--- src/rtl/uart_pkg.sv ---
// Shared UART definitions: FSM state encoding, parity-type and line-level constants.
package uart_pkg;

    typedef enum logic [2:0] {
        IDLE   = 3'd0,
        START  = 3'd1,
        DATA   = 3'd2,
        PARITY = 3'd3,
        STOP   = 3'd4
    } uart_state_e;

    localparam logic PAR_EVEN  = 1'b0;
    localparam logic PAR_ODD   = 1'b1;
    localparam logic LINE_IDLE = 1'b1;

    function automatic logic majority3(input logic a, input logic b, input logic c);
        return (a & b) | (a & c) | (b & c);
    endfunction

endpackage

--- src/rtl/uart_rx_if.sv ---
// Receiver-side bus: serial line and frame controls in, received word and status strobes out.
interface uart_rx_if #(
    parameter int DATA_WIDTH = 8
);
    logic                  RX_IN;
    logic                  PAR_EN;
    logic                  PAR_TYP;
    logic [DATA_WIDTH-1:0] P_DATA;
    logic                  data_valid;
    logic                  par_err;
    logic                  stp_err;
    logic                  busy;

    modport master (
        output RX_IN, PAR_EN, PAR_TYP,
        input  P_DATA, data_valid, par_err, stp_err, busy
    );

    modport slave (
        input  RX_IN, PAR_EN, PAR_TYP,
        output P_DATA, data_valid, par_err, stp_err, busy
    );
endinterface

--- src/rtl/uart_rx_sampler.sv ---
// Per-bit edge counter and bit-value decision; UART_RX_MAJORITY_EN selects 2-of-3 voting
// around mid-bit instead of a single mid-bit sample.
module uart_rx_sampler #(
    parameter int OVERSAMPLE = 8
) (
    input  logic clk,
    input  logic rst_n,
    input  logic active,
    input  logic rx,
    output logic edge_last,
    output logic bit_value
);
    import uart_pkg::*;

    localparam int CW = $clog2(OVERSAMPLE);
    localparam logic [CW-1:0] EDGE_LAST   = CW'(OVERSAMPLE - 1);
    localparam logic [CW-1:0] EDGE_MID    = CW'(OVERSAMPLE / 2);
    localparam logic [CW-1:0] EDGE_DECIDE = CW'(OVERSAMPLE / 2 + 1);

    logic [CW-1:0] edge_cnt_q, edge_cnt_d;
    logic          mid_q, mid_d;
    logic          bit_q, bit_d;

    assign edge_last = (edge_cnt_q == EDGE_LAST);
    assign bit_value = bit_q;

`ifdef UART_RX_MAJORITY_EN
    localparam logic [CW-1:0] EDGE_EARLY = CW'(OVERSAMPLE / 2 - 1);
    logic early_q, early_d;

    always_comb begin
        early_d = early_q;
        mid_d   = mid_q;
        bit_d   = bit_q;
        if (edge_cnt_q == EDGE_EARLY)  early_d = rx;
        if (edge_cnt_q == EDGE_MID)    mid_d   = rx;
        if (edge_cnt_q == EDGE_DECIDE) bit_d   = majority3(early_q, mid_q, rx);
    end

    always_ff @(posedge clk or negedge rst_n) begin
        if (!rst_n) early_q <= 1'b0;
        else        early_q <= early_d;
    end
`else
    // Decision still lands at OVERSAMPLE/2+1 so frame timing matches the voting build.
    always_comb begin
        mid_d = mid_q;
        bit_d = bit_q;
        if (edge_cnt_q == EDGE_MID)    mid_d = rx;
        if (edge_cnt_q == EDGE_DECIDE) bit_d = mid_q;
    end
`endif

    always_comb begin
        edge_cnt_d = '0;
        if (active) edge_cnt_d = edge_last ? '0 : edge_cnt_q + CW'(1);
    end

    always_ff @(posedge clk or negedge rst_n) begin
        if (!rst_n) begin
            edge_cnt_q <= '0;
            mid_q      <= 1'b0;
            bit_q      <= 1'b0;
        end else begin
            edge_cnt_q <= edge_cnt_d;
            mid_q      <= mid_d;
            bit_q      <= bit_d;
        end
    end

endmodule

--- src/rtl/uart_rx.sv ---
// UART receiver: start qualification, LSB-first deserialisation, optional parity, stop check.
// Define UART_RX_MAJORITY_EN for 2-of-3 majority bit sampling.
module uart_rx #(
    parameter int DATA_WIDTH = 8,
    parameter int OVERSAMPLE = 8
) (
    input  logic     CLK,
    input  logic     RST,
    uart_rx_if.slave bus
);
    import uart_pkg::*;

    localparam int BW = (DATA_WIDTH > 1) ? $clog2(DATA_WIDTH) : 1;
    localparam logic [BW-1:0] BIT_LAST = BW'(DATA_WIDTH - 1);

    uart_state_e           state_q, state_d;
    logic [BW-1:0]         bit_cnt_q, bit_cnt_d;
    logic [DATA_WIDTH-1:0] shift_q, shift_d;
    logic [DATA_WIDTH-1:0] p_data_q, p_data_d;
    logic                  par_en_q, par_en_d;
    logic                  par_typ_q, par_typ_d;
    logic                  bad_q, bad_d;
    logic                  valid_q, valid_d;
    logic                  perr_q, perr_d;
    logic                  serr_q, serr_d;
    logic                  edge_last, bit_value, active;

    assign active = (state_q != IDLE) || (bus.RX_IN != LINE_IDLE);

    uart_rx_sampler #(.OVERSAMPLE(OVERSAMPLE)) u_sampler (
        .clk       (CLK),
        .rst_n     (RST),
        .active    (active),
        .rx        (bus.RX_IN),
        .edge_last (edge_last),
        .bit_value (bit_value)
    );

    always_comb begin
        state_d   = state_q;
        bit_cnt_d = bit_cnt_q;
        shift_d   = shift_q;
        p_data_d  = p_data_q;
        par_en_d  = par_en_q;
        par_typ_d = par_typ_q;
        bad_d     = bad_q;
        valid_d   = 1'b0;
        perr_d    = 1'b0;
        serr_d    = 1'b0;
        case (state_q)
            IDLE: begin
                if (bus.RX_IN != LINE_IDLE) begin
                    state_d   = START;
                    par_en_d  = bus.PAR_EN;
                    par_typ_d = bus.PAR_TYP;
                    bad_d     = 1'b0;
                    bit_cnt_d = '0;
                end
            end
            START: begin
                if (edge_last) state_d = (bit_value == LINE_IDLE) ? IDLE : DATA;
            end
            DATA: begin
                if (edge_last) begin
                    shift_d[bit_cnt_q] = bit_value;
                    if (bit_cnt_q == BIT_LAST) begin
                        bit_cnt_d = '0;
                        state_d   = par_en_q ? PARITY : STOP;
                    end else begin
                        bit_cnt_d = bit_cnt_q + BW'(1);
                    end
                end
            end
            PARITY: begin
                if (edge_last) begin
                    if (bit_value != ((^shift_q) ^ (par_typ_q == PAR_ODD))) begin
                        perr_d = 1'b1;
                        bad_d  = 1'b1;
                    end
                    state_d = STOP;
                end
            end
            STOP: begin
                if (edge_last) begin
                    if (!bit_value) begin
                        serr_d = 1'b1;
                    end else if (!bad_q) begin
                        p_data_d = shift_q;
                        valid_d  = 1'b1;
                    end
                    state_d = IDLE;
                end
            end
            default: state_d = IDLE;
        endcase
    end

    always_ff @(posedge CLK or negedge RST) begin
        if (!RST) begin
            state_q   <= IDLE;
            bit_cnt_q <= '0;
            shift_q   <= '0;
            p_data_q  <= '0;
            par_en_q  <= 1'b0;
            par_typ_q <= 1'b0;
            bad_q     <= 1'b0;
            valid_q   <= 1'b0;
            perr_q    <= 1'b0;
            serr_q    <= 1'b0;
        end else begin
            state_q   <= state_d;
            bit_cnt_q <= bit_cnt_d;
            shift_q   <= shift_d;
            p_data_q  <= p_data_d;
            par_en_q  <= par_en_d;
            par_typ_q <= par_typ_d;
            bad_q     <= bad_d;
            valid_q   <= valid_d;
            perr_q    <= perr_d;
            serr_q    <= serr_d;
        end
    end

    assign bus.P_DATA     = p_data_q;
    assign bus.data_valid = valid_q;
    assign bus.par_err    = perr_q;
    assign bus.stp_err    = serr_q;
    assign bus.busy       = (state_q != IDLE);

endmodule
--- src/flat_wrapper.sv ---
// flat-port wrapper written by rule: the top's interface ports become plain ports
module uart_rx_flat import uart_pkg::*;
#(
    parameter int DATA_WIDTH = 8,
    parameter int OVERSAMPLE = 8
)
  (CLK, RST, bus_RX_IN, bus_PAR_EN, bus_PAR_TYP, bus_P_DATA, bus_data_valid, bus_par_err, bus_stp_err, bus_busy);
  uart_rx_if #(.DATA_WIDTH(DATA_WIDTH)) bus_i ();
  input  logic CLK;
  input  logic RST;
  input wire logic [$bits(bus_i.RX_IN)-1:0] bus_RX_IN;
  input wire logic [$bits(bus_i.PAR_EN)-1:0] bus_PAR_EN;
  input wire logic [$bits(bus_i.PAR_TYP)-1:0] bus_PAR_TYP;
  output wire logic [$bits(bus_i.P_DATA)-1:0] bus_P_DATA;
  output wire logic [$bits(bus_i.data_valid)-1:0] bus_data_valid;
  output wire logic [$bits(bus_i.par_err)-1:0] bus_par_err;
  output wire logic [$bits(bus_i.stp_err)-1:0] bus_stp_err;
  output wire logic [$bits(bus_i.busy)-1:0] bus_busy;
  assign bus_i.RX_IN = bus_RX_IN;
  assign bus_i.PAR_EN = bus_PAR_EN;
  assign bus_i.PAR_TYP = bus_PAR_TYP;
  assign bus_P_DATA = bus_i.P_DATA;
  assign bus_data_valid = bus_i.data_valid;
  assign bus_par_err = bus_i.par_err;
  assign bus_stp_err = bus_i.stp_err;
  assign bus_busy = bus_i.busy;
  uart_rx #(.DATA_WIDTH(DATA_WIDTH), .OVERSAMPLE(OVERSAMPLE)) u_core (.CLK(CLK), .RST(RST), .bus(bus_i));
endmodule
--- config.mk ---
export PLATFORM = asap7
export DESIGN_NAME = uart_rx_flat
export DESIGN_NICKNAME = d
export VERILOG_FILES = /design/src/rtl/uart_pkg.sv /design/src/rtl/uart_rx_if.sv /design/src/rtl/uart_rx_sampler.sv /design/src/rtl/uart_rx.sv /design/src/flat_wrapper.sv
export SDC_FILE = /design/constraint.sdc
export NUM_CORES = 1
export LEC_CHECK = 0
export ABC_CLOCK_PERIOD_IN_PS = 320
export BUFFER_PORTS_ARGS = -buffer_cell BUFx4_ASAP7_75t_R
export CAP_MARGIN = 10
export CORE_ASPECT_RATIO = 0.6
export CORE_MARGIN = 2
export CORE_UTILIZATION = 50
export CORNER = BC
export CTS_BUF_LIST = BUFx4_ASAP7_75t_R
export DETAILED_ROUTE_END_ITERATION = 8
export GPL_TIMING_DRIVEN = 0
export PLACE_DENSITY = 0.75
export SLEW_MARGIN = 20
export SYNTH_ARGS = -nofsm -noshare
export SYNTH_HDL_FRONTEND = slang
export SYNTH_HIERARCHICAL = 1
export SYNTH_MINIMUM_KEEP_SIZE = 0
export SYNTH_SLANG_ARGS = --single-unit
export TNS_END_PERCENT = 5
--- constraint.sdc ---
# times in ps, capacitances in fF
create_clock -name CLK -period 320 [get_ports CLK]
set_clock_uncertainty 10 [all_clocks]
set_input_delay 32 -clock CLK [delete_from_list [all_inputs] [get_ports CLK]]
set_output_delay 32 -clock CLK [all_outputs]
set_load 0.5 [all_outputs]
# Yosys cells after proc, flatten, opt, wreduce, memory -nomap -nowiden
# Index checks and enable logic that the tools add are counted.
# word_totals
ff_bits	33
input_bits	5
output_inout_bits	12
word_cells	81
# classes
addsub	2
n_lt_le_gt_ge	2
n_eq_ne	16
muxes	32
bitwise_logic	3
reduce_logical	13
# op_table
op	count
$mux W3	12
$eq A3 B3 Y1 const B	5
$pmux W3 S5	1
$mux W1	14
$ne A2 B2 Y1 const B	5
$bwmux W8	1
$reduce_and A4 Y1	2
$reduce_xor A8 Y1	1
$add A3 B1 Y3 const B	2
$eq A3 B2 Y1 const B	2
$pmux W3 S2	1
$reduce_and A6 Y1	1
$lt A3 B4 Y1 const B	1
$ne A2 B1 Y1 const B	2
$reduce_and A2 Y1	2
$reduce_bool A2 Y1	2
$demux W1 S3	1
$eq A3 B1 Y1 const B	1
$ge A3 B1 Y1 const B	1
$logic_not A3 Y1	1
$reduce_and A3 Y1	1
$reduce_bool A3 Y1	1
$mux W2	1
$not A1 Y1	2
other kinds (5)	5

# Longest topological paths before layout
# Gate-level depths: netlist of run 1.
# depth
depth_word	6
mapped_depth	9
ltp_nobuf	7

# By module
# Netlist of run 1, hierarchy kept.
# by_module_without_submodules
mod	instances	cells_each	area_each_um2	seq_area_each_um2
uart_rx	1	159	23.445	10.614
uart_rx_sampler	1	24	3.412	1.895

# Least setup slack after synthesis of run 1
# OpenSTA, ideal clock, no wires.
# synth_path
kind	register to register
startpoint	register u_core.u_sampler.edge_cnt_q[0]
endpoint	register u_core.p_data_q[5], in the netlist u_core/bus.P_DATA[5]
setup_ps	14.6
t_arrival_ps	200.9
required_time_ps	295.4
path_slack_ps	94.5
stages_incl_launch_ff	9
n_path_buf	2
synth_period_minus_slack_ps	225.5
cell_sequence	DFFASRHQNx1 OR3x1 INVx1 BUFx6f INVx2 OR5x2 INVx4 BUFx12f OA21x2
# synth_via
elab_chain_len	2
# synth_lines
item	line	source
start, declared	uart_rx_sampler.sv:20	logic [CW-1:0] edge_cnt_q, edge_cnt_d;
start signal, assigned	uart_rx_sampler.sv:65	edge_cnt_q <= edge_cnt_d;
$eq A3 B3 Y1	uart_rx_sampler.sv:24	assign edge_last = (edge_cnt_q == EDGE_LAST);
net u_core.edge_last	uart_rx.sv:26	logic edge_last, bit_value, active;
$reduce_and A4 Y1 (no source line)	--	
end signal, assigned	uart_rx.sv:114	p_data_q <= p_data_d;
end, declared	uart_rx.sv:19	logic [DATA_WIDTH-1:0] p_data_q, p_data_d;
# The timed path passes the listed nets, and every way through them passes these cells.
# A chain may end at the register's enable or synchronous reset.

# Worst setup path after layout of run 1
# layout_path
startpoint	register u_core.u_sampler.edge_cnt_q[0]
endpoint	register u_core.p_data_q[6], in the netlist u_core/bus.P_DATA[6]
# The elaborated chain is that of the path after synthesis.

==> impl_metrics.csv, run 1 <==
group,metric,value,unit
grt,grt-ovfl-total,0,
critical_path,critical_path_required,338,ps
route,vias,1756,
timing,worst_pin_slew,65.94,ps
timing,setup_slack,77.96,ps
critical_path,cp_top_family,"simple AND/OR/NAND/NOR gates",
timing,period_needed,242.0,ps
timing,hold_violations,0,
route,wire_per_inst,1.605,um
finish,fillers,271,
grt,track_usage,4.394,%
finish,layout.nets,245,
timing,setup_tns,0,ps
power_and_ir_drop,p_clk_share,15.6,%
route,vias_per_cell,6.249,
finish,diodes,0,
critical_path,slowest_delay,60,ps
synth,synth-main-ff-cell,"DFFASRHQNx1",
route,route.detailed.drc,0,
critical_path,path_class,"reg2reg",
die,fp.dieH,9.677,um
critical_path,critical_path_buf_inv_count,5,
synth,ys_seq_area_share,46.58,%
run_status,outcome,"finished, final reports clean",
synth,synth_cells,183,
die,initial_core_util,52.93,%
power_and_ir_drop,p_leak,0.01708,uW
clocking,clock-sinks,33,
critical_path,crit_fanout,10,
finish,drive_gt1_share,34.02,%
power_and_ir_drop,powerDensity,20250,nW/um^2
placement,place_ws,83.11,ps
die,core-area,50.74,um^2
die,boundaryPins,17,
placement,gp_congestion,0.5513,
route,routed_wl,451,um
critical_path,endpoint_kind,"flop",
finish,final_cell_mix,"DFFASRHQNx1, TIEHIx1, INVx1",
flow_run,drv_cap,0,
placement,place_hpwl,343.3,um
clocking,clkTransAtPathRegs,15,ps
route,drtAntennaViolNets,0,
power_and_ir_drop,p_int,399.9,uW
power_and_ir_drop,seqPwrFrac,34.8,%
die,dieWidth,13.46,um
die,dieArea,130.3,um^2
critical_path,path_cells,"OR3x1, INVx1, BUFx6f, INVx2, OR5x2, INVx4, BUFx12f, OA21x2",
placement,io_buffers,16,
timing,setup_viol,0,
route,drt-initial-drc-count,51,
placement,dp.cells,270,
route,dr.pass1.iters,3,
timing,fmax,4132,MHz
synth,synth_area,26.86,um^2
worst_hold_path,hp-class,"in2async",
grt,grt_pass1_vias,1555,
power_and_ir_drop,p_sw,247.3,uW
synth,syn_area_per_cell,0.1468,um^2
die,std_cell_rows,20,
clocking,cts_root_buf,"BUFx4",
clocking,clock_latency,40,ps
clocking,clk_path_buf_depth,2,
power_and_ir_drop,combPwrFrac,49.7,%
power_and_ir_drop,switching_share,38.21,%
clocking,cts_tree,"done",
finish,layoutNonFillerInstCount,281,
timing,slew_viol_final,0,
timing,rsz0062_at_grt,"no",
synth,synth_seq_cells,33,
critical_path,critical-path-slowest-cell,"DFFASRHQNx1",
finish,syn_to_final_growth,19.00,%
critical_path,cp-start-kind,"flop",
power_and_ir_drop,max-vdd-ir-drop,5906,uV
timing,worst_slew_margin_rel,79.40,%
critical_path,arrival,260,ps
synth,ys_warn_count,34,
clocking,cts_buffers,5,
critical_path,crit_start,"u_core/u_sampler/edge_cnt_q[0]",
synth,synth_cell_types,34,
grt,grt_max_degree,34,
clocking,htree_levels,2,
timing,period_share,75.64,%
critical_path,reg2reg_from,"u_core/u_sampler/edge_cnt_q[0]",
synth,async_flop_share,100.0,%
clocking,cts_resized,0,
grt,grt_pass1_wl,742,um
## stage by stage
stage	power [uW]	utilization, %	hold slack (ps)	cell area (um^2)
final	647.2	62.99	1.900	31.96
after global routing	668.3	62.99	3.118	31.96
after CTS	648.0	62.99	3.576	31.96
after detailed placement	548.6	61.12	34.93	31.01
after global placement	545.9	61.12	34.60	31.01
after floorplan	497.2	-	5.097	28.21
## synth_stat cells (all sizes together) (4+ instances only)
cell type,instances,share of area (%)
NOR2,8,3.0
AO21,11,3.6
XNOR2,8,4.9
DFFASRHQN,33,47
OAI21,4,1.7
INV,30,5.4
OR4,8,3.0
OR2,6,2.0
AND2,6,2.0
AND3,13,4.2
AOI21,5,2.2
NAND2,12,3.9
BUF,8,4.2
OA21,13,4.9
## routing by layer
metal	vias up	track usage [%]	part of all wire (%)	routed length, um
M1	677	-	-	-
M2	970	11.58	46	206
M3	101	7.181	42	188
M4	8	1.972	11	48
M5	0	0.7884	1.6	7
M6	0	0	0	0
M7	-	0	0	0
## repair_timing
item / 4_1_cts / 5_1_grt
endpoints found under the hold margin: 35 / 0
hold buffers: 3 / 0
setup buffers: 0 / 0
endpoints found under the setup margin: 0 / 0
## path summary, 6_finish.rpt
kind | slack (ps) | depth (start not counted) | endpoint
max | 78 | 8 | u_core/bus.P_DATA[6]
min | 2 | 2 | u_core/u_sampler/edge_cnt_q[1]
max reg2reg | 78 | 8 | u_core/bus.P_DATA[6]
min reg2reg | 39 | 2 | u_core/bus.P_DATA[4]
max in group asynchronous | 279 | 2 | u_core/shift_q[3]
min in group CLK | 10 | 3 | u_core/par_en_q
## flip-flops by register name (all words and copies together), names as in the netlist, 3 cells and up
register and cells:
u_core/u_sampler/edge_cnt_q 3, u_core/bus.P_DATA 8, u_core/shift_q 8, u_core/state_q 3, u_core/bit_cnt_q 3
## power groups by stage
stage	clock (uW)	combinational (uW)	sequential (uW)
2_1_floorplan	0	274	223
3_3_place_gp	0	318	228
3_5_place_dp	0	321	228
4_1_cts	101	322	225
5_1_grt	106	335	228
6_report	101	321	225
## kinds of logic (layout without fill, tap and decap cells)
logic type / count (synthesis) / in the layout / share of synthesized area [%]
flip-flops: 33 / 33 / 46.58
AND/OR/NAND/NOR: 62 / 62 / 22.37
XOR/XNOR: 9 / 9 / 5.537
AO/OA/AOI/OAI: 39 / 39 / 15.58
buffers and inverters: 38 / 65 / 9.609
other: 2 / 33 / 0.3257
## cell type report
class / instances / area [um^2] / area share (%)
tie: 33 / 1.443 / 4.516
sequential: 33 / 12.51 / 39.14
clock inverter: 2 / 0.1166 / 0.3650
inverter: 30 / 1.443 / 4.516
tap: 40 / 1.166 / 3.650
timing repair buffer: 19 / 1.852 / 5.794
clock buffer: 6 / 0.6124 / 1.916
multi-input combinational: 110 / 11.68 / 36.54
buffer: 8 / 1.137 / 3.558
Note: power is estimated with default switching activity, not from simulation.
==> inputs of run 2 (changes only) <==
ABC_CLOCK_PERIOD_IN_PS = 200   (was 320)
PLACE_DENSITY = 0.78   (was 0.75)
clock period = 200 ps   (was 320 ps; I/O delays follow)
==> run 2 against run 1 <==
The run now ends with negative setup slack unresolved. Routed wire length grew 2.4%. Non-clock buffer count rose by 12. Fmax up 16%. First-iteration DRC count is 67% lower. Die area stayed put. Critical endpoint is now u_core/bus.P_DATA[3].
==> impl_metrics.csv, run 2 (synthesized netlist as in run 1, its figures left out) <==
group,metric,value,unit
power_and_ir_drop,combPwrFrac,52.2,%
route,wire_per_inst,1.577,um
die,core-area,50.74,um^2
critical_path,critical_path_required,218,ps
clocking,cts_root_buf,"BUFx4",
grt,grt_pass1_wl,750,um
worst_hold_path,hp-class,"in2reg",
critical_path,reg2reg_from,"u_core/u_sampler/edge_cnt_q[2]",
route,dr.pass1.iters,2,
placement,gp_congestion,0.5419,
grt,grt-ovfl-total,0,
critical_path,r2r-end,"u_core/bus.P_DATA[3]",
timing,period_needed,208.5,ps
worst_hold_path,hold_path_end,"u_core/par_typ_q",
finish,postLayoutCoreUtil,65.46,%
critical_path,arrival,226,ps
placement,place_hpwl,334.6,um
critical_path,path_cells,"OR3x1, INVx1, BUFx6f, INVx4, OR5x2, INVx4, BUFx6f, OA21x2",
finish,ff_latch_area,12.51,um^2
route,wl_m2,193,um
route,vias_per_cell,6.276,
timing,slew_viol_final,0,
die,dieArea,130.3,um^2
timing,worst_pin_slew,106.0,ps
power_and_ir_drop,max-vdd-ir-drop,8541,uV
route,wl_m3,201,um
clocking,cts_tree,"done",
clocking,htree_levels,2,
critical_path,path_class,"reg2reg",
power_and_ir_drop,p_clk_share,15.0,%
timing,fmax,4796,MHz
die,boundaryPins,17,
run_status,violations,"negative setup slack",
flow_run,drv_cap,0,
grt,grt_pass1_vias,1606,
clocking,clock-sinks,33,
timing,period_share,104.2,%
finish,fillers,282,
critical_path,endpoint_kind,"flop",
die,initial_core_util,52.93,%
timing,rsz0062_at_grt,"yes",
placement,io_buffers,16,
route,drtAntennaViolNets,0,
finish,drive_gt1_share,37.94,%
finish,syn_to_final_growth,23.67,%
timing,worst_slew_margin_rel,66.89,%
timing,setup_viol,11,
route,vias,1839,
clocking,clkTransAtPathRegs,16,ps
critical_path,cp-start-kind,"flop",
finish,final_cell_mix,"DFFASRHQNx1, TIEHIx1, INVx1",
finish,diodes,0,
grt,grt_max_degree,34,
route,routed_wl,462,um
power_and_ir_drop,seqPwrFrac,32.9,%
placement,dpl_cell_area,31.01,um^2
clocking,clk_path_buf_depth,2,
die,std_cell_rows,20,
finish,fin_area,33.21,um^2
critical_path,crit_start,"u_core/u_sampler/edge_cnt_q[2]",
timing,hold_violations,0,
power_and_ir_drop,p_leak,0.01846,uW
route,wl_m4,58,um
clocking,clock_latency,41,ps
power_and_ir_drop,powerDensity,32070,nW/um^2
clocking,cts_buffers,5,
placement,dp.cells,270,
critical_path,slowest_delay,45,ps
die,fp.dieH,9.677,um
route,route.detailed.drc,0,
worst_hold_path,min_from,"bus_RX_IN",
power_and_ir_drop,switching_share,37.75,%
timing,setup_slack,-8.499,ps
critical_path,critical-path-slowest-cell,"DFFASRHQNx1",
finish,multi_input_area,11.80,um^2
finish,layoutNonFillerInstCount,293,
die,dieWidth,13.46,um
critical_path,r2r_slack,-8,ps
finish,layout.nets,257,
grt,track_usage,4.480,%
power_and_ir_drop,p_int,663.1,uW
critical_path,r2r_cells,8,
run_status,outcome,"finished with violations",
critical_path,crit_fanout,5,
worst_hold_path,whs_path_depth,3,
power_and_ir_drop,p_sw,402.1,uW
route,drt-initial-drc-count,17,
==> run 2: cell type report <==
type / instances / share of cell area (%)
Buffer: 8 / 3.424
Clock buffer: 6 / 1.844
Clock inverter: 2 / 0.3512
Inverter: 30 / 4.478
Multi-Input combinational cell: 110 / 35.51
Sequential cell: 33 / 37.66
Tap cell: 40 / 3.512
Tie cell: 33 / 4.346
Timing Repair Buffer: 31 / 8.867
==> run 2: critical path, delay by kind of cell, from the launching register on <==
family / cells / cell delay, ps
flip-flops: 1 / 45
buffers and inverters: 5 / 54
AND/OR/NAND/NOR: 2 / 67
AO/OA/AOI/OAI: 1 / 15
==> run 2: worst max-delay path by stage <==
stage	end	slack (ps)	cells after the start
3_5_place_dp	u_core/bus.P_DATA[6]	-38	8
4_1_cts	u_core/bus.P_DATA[0]	-7	8
2_1_floorplan	u_core/bus.P_DATA[6]	-26	8
3_3_place_gp	u_core/bus.P_DATA[6]	-37	8
6_report	u_core/bus.P_DATA[3]	-8	8
5_1_grt	u_core/bus.P_DATA[0]	-12	8
==> run 2: per-stage QoR <==
| stage | setup WS, ps | setup TNS (ps) | total power [uW] | hold WS (ps) |
|---|---|---|---|---|
| after floorplan | -25.53 | -228.1 | 795.5 | -6.904 |
| final | -8.499 | -65.76 | 1065 | 1.916 |
| after global routing | -11.99 | -115.0 | 1100 | 3.048 |
| after global placement | -37.32 | -383.3 | 872.2 | 22.18 |
| after detailed placement | -37.62 | -394.2 | 875.4 | 22.18 |
| after CTS | -7.373 | -52.38 | 1061 | 2.009 |
==> run 2: metal layers <==
layer | vias to the layer above | global-route usage, % | part of all wire [%]
M1 | 701 | - | -
M2 | 1009 | 11.41 | 42
M3 | 117 | 7.499 | 44
M4 | 12 | 2.002 | 13
M5 | 0 | 1.051 | 1.9
M6 | 0 | 0 | 0
M7 | - | 0 | 0
==> run 2: repair_timing <==
action | in CTS | in global routing
hold buffers | 6 | 0
gates cloned | 1 | 0
setup endpoints to repair | 20 | 19
gates resized for setup | 6 | 2
hold endpoints to repair | 35 | 0
pin swaps | 2 | 4
setup buffers | 8 | 0
==> run 2: power by group through the flow <==
stage | sequential [uW] | combinational [uW] | clock [uW]
2_1_floorplan | 357 | 438 | 0
3_3_place_gp | 364 | 508 | 0
3_5_place_dp | 365 | 510 | 0
4_1_cts | 348 | 553 | 160
5_1_grt | 354 | 578 | 168
6_report | 350 | 556 | 159
==> inputs of run 3 (changes only) <==
ABC_AREA = 1   (was not set)
==> run 3 against run 2 <==
The flow now finishes without violations. Global-route usage fell by 0.25 points. Critical path depth fell by 5. Final area fell by 1.9%. Utilization fell by 1.3 points. First-iteration DRC count rose to 5.3 times the previous value. Count of clock-buffer cells in the layout fell by 1. Worst setup slack improved by 10 ps. Largest cell class unchanged. Highest routed layer unchanged.
==> impl_metrics.csv, run 3 <==
group,metric,value,unit
power_and_ir_drop,powerDensity,31660,nW/um^2
clocking,cts_tree,"done",
flow_run,drv_cap,0,
clocking,cts_buffers,5,
timing,period_share,99.01,%
critical_path,arrival,168,ps
grt,grt_util_m2,10.49,%
placement,place_hpwl,327.3,um
run_status,outcome,"finished, final reports clean",
synth,syn_area_per_cell,0.1426,um^2
route,wire_per_inst,1.415,um
clocking,clkTransAtPathRegs,17,ps
synth,synth-main-ff-cell,"DFFASRHQNx1",
synth,synth_area,26.94,um^2
power_and_ir_drop,total_power,1031,uW
die,std_cell_rows,20,
grt,grt_max_degree,34,
route,vias,1668,
synth,synth_most_common_cell,"DFFASRHQNx1",
timing,hold_violations,0,
placement,io_buffers,16,
route,drtAntennaViolNets,0,
timing,setup_slack,1.986,ps
timing,slew_viol_final,0,
timing,worst_pin_slew,107.5,ps
clocking,htree_levels,2,
clocking,clock_latency,41,ps
synth,async_flop_share,100.0,%
synth,synth_cell_types,27,
die,dieArea,130.5,um^2
synth,synth_seq_cells,33,
placement,gp_congestion,0.5559,
timing,timing.hold.ws,1.421,ps
timing,period_needed,198.0,ps
die,dieWidth,13.48,um
synth,synth_cells,189,
finish,drive_gt1_share,32.28,%
timing,worst_slew_margin_rel,66.41,%
timing,fmax,5050,MHz
grt,busiest_layer,"M2",
route,routed_wl,416,um
die,core-area,50.74,um^2
die,initial_core_util,53.10,%
timing,setup_viol,0,
synth,synth_top_cell_area_share,46.43,%
route,drt-initial-drc-count,90,
route,vias_per_cell,5.673,
timing,rsz0062_at_grt,"yes",
synth,synth_largest_area_cell,"DFFASRHQNx1",
critical_path,cp-start-kind,"flop",
critical_path,endpoint_kind,"primary output",
grt,grt-ovfl-total,0,
critical_path,path_class,"reg2out",
critical_path,crit_fanout,6,
route,route.detailed.drc,0,
grt,grt_pass1_wl,718,um
finish,diodes,0,
finish,final_cell_mix,"DFFASRHQNx1, TIEHIx1, INVx1",
die,fp.dieH,9.686,um
synth,yosys-top-cells-count,"DFFASRHQNx1, INVx1, NAND2x1, NOR2x1, AO21x1",
clocking,cts_root_buf,"BUFx4",
finish,fillers,297,
critical_path,critical_path_required,170,ps
worst_hold_path,hp-class,"in2reg",
placement,place_ws,-8.711,ps
power_and_ir_drop,max-vdd-ir-drop,8355,uV
clocking,clk_path_buf_depth,2,
finish,syn_to_final_growth,20.89,%
die,boundaryPins,17,
route,dr.pass1.iters,2,
grt,track_usage,4.229,%
finish,postLayoutCoreUtil,64.20,%
grt,grt_pass1_vias,1564,
finish,layout.nets,258,
synth,ys_warn_count,34,
grt,m3_usage,7.743,%
synth,yosys-top-cells-area,"DFFASRHQNx1, NAND2x1, NOR2x1, AO21x1, INVx1",
grt,use_m4,1.699,%
synth,ys_seq_area_share,46.43,%
power_and_ir_drop,p_leak,0.01718,uW
clocking,clock-sinks,33,
run 3: worst paths after layout:
check	cells after the start	end	from	slack, ps
max in group asynchronous	3	u_core/bit_cnt_q[0]	RST	144
worst max register to register	8	u_core/bad_q	u_core/shift_q[7]	4
worst min register to register	1	u_core/bad_q	u_core/bad_q	29
worst min-delay path	4	u_core/u_sampler/mid_q	bus_RX_IN	1
min in group asynchronous	3	u_core/u_sampler/edge_cnt_q[1]	RST	13
worst max-delay path	3	bus_busy	u_core/state_q[2]	2
run 3: layout make-up:
cell class | instances | area (um^2) | area share [%]
Buffer | 5 | 0.5978 | 1.835
Clock buffer | 5 | 0.5103 | 1.567
Clock inverter | 3 | 0.2041 | 0.6267
Inverter | 33 | 1.589 | 4.879
Multi-Input combinational cell | 115 | 12.04 | 36.97
Sequential cell | 33 | 12.51 | 38.41
Tap cell | 40 | 1.166 | 3.581
Tie cell | 33 | 1.443 | 4.432
Timing Repair Buffer | 27 | 2.508 | 7.699
run 3: per-layer routing:
layer	vias up	share of wire [%]	routed length [um]
M4	9	6.0	25
M5	0	1.2	5
M1	675	-	-
M6	0	0	0
M3	68	45	186
M7	-	0	0
M2	916	48	198
run 3: through the flow:
stage / area, um^2 / TNS [ps] / cells
finish: 32.57 / 0 / 294
global route: 32.57 / -5.482 / 294
global placement: 31.13 / -39.09 / 276
CTS: 32.82 / 0 / 295
floorplan: 28.33 / 0 / 220
detailed placement: 31.13 / -43.62 / 276
run 3: power breakdown:
part           switching (uW)  total [uW]  internal [uW]
clock network            89.4         156           66.7
registers                42.3         321            279
logic                     286         554            268
total                     418        1030            613
run 3: kinds of logic (layout without fill, tap and decap cells):
kind of cell,count (synthesis),count (layout),share of synthesized area (%)
flip-flops,33,33,46.43
AND/OR/NAND/NOR,66,66,23.76
AO/OA/AOI/OAI,40,40,15.15
XOR/XNOR,9,9,5.465
buffers and inverters,39,73,8.874
other,2,33,0.3247
run 3: worst max-delay path: stages (launching register included):
cell	delay (ps)
DFFASRHQNx1	56
AND3x2	36
INVx1	12
BUFx4	21
run 3: repair_timing:
item | 4_1_cts | 5_1_grt
endpoints found under the setup margin | 9 | 12
gates resized for setup | 4 | 1
hold buffers | 6 | 0
hold endpoints to repair | 37 | 0
setup buffers | 5 | 0
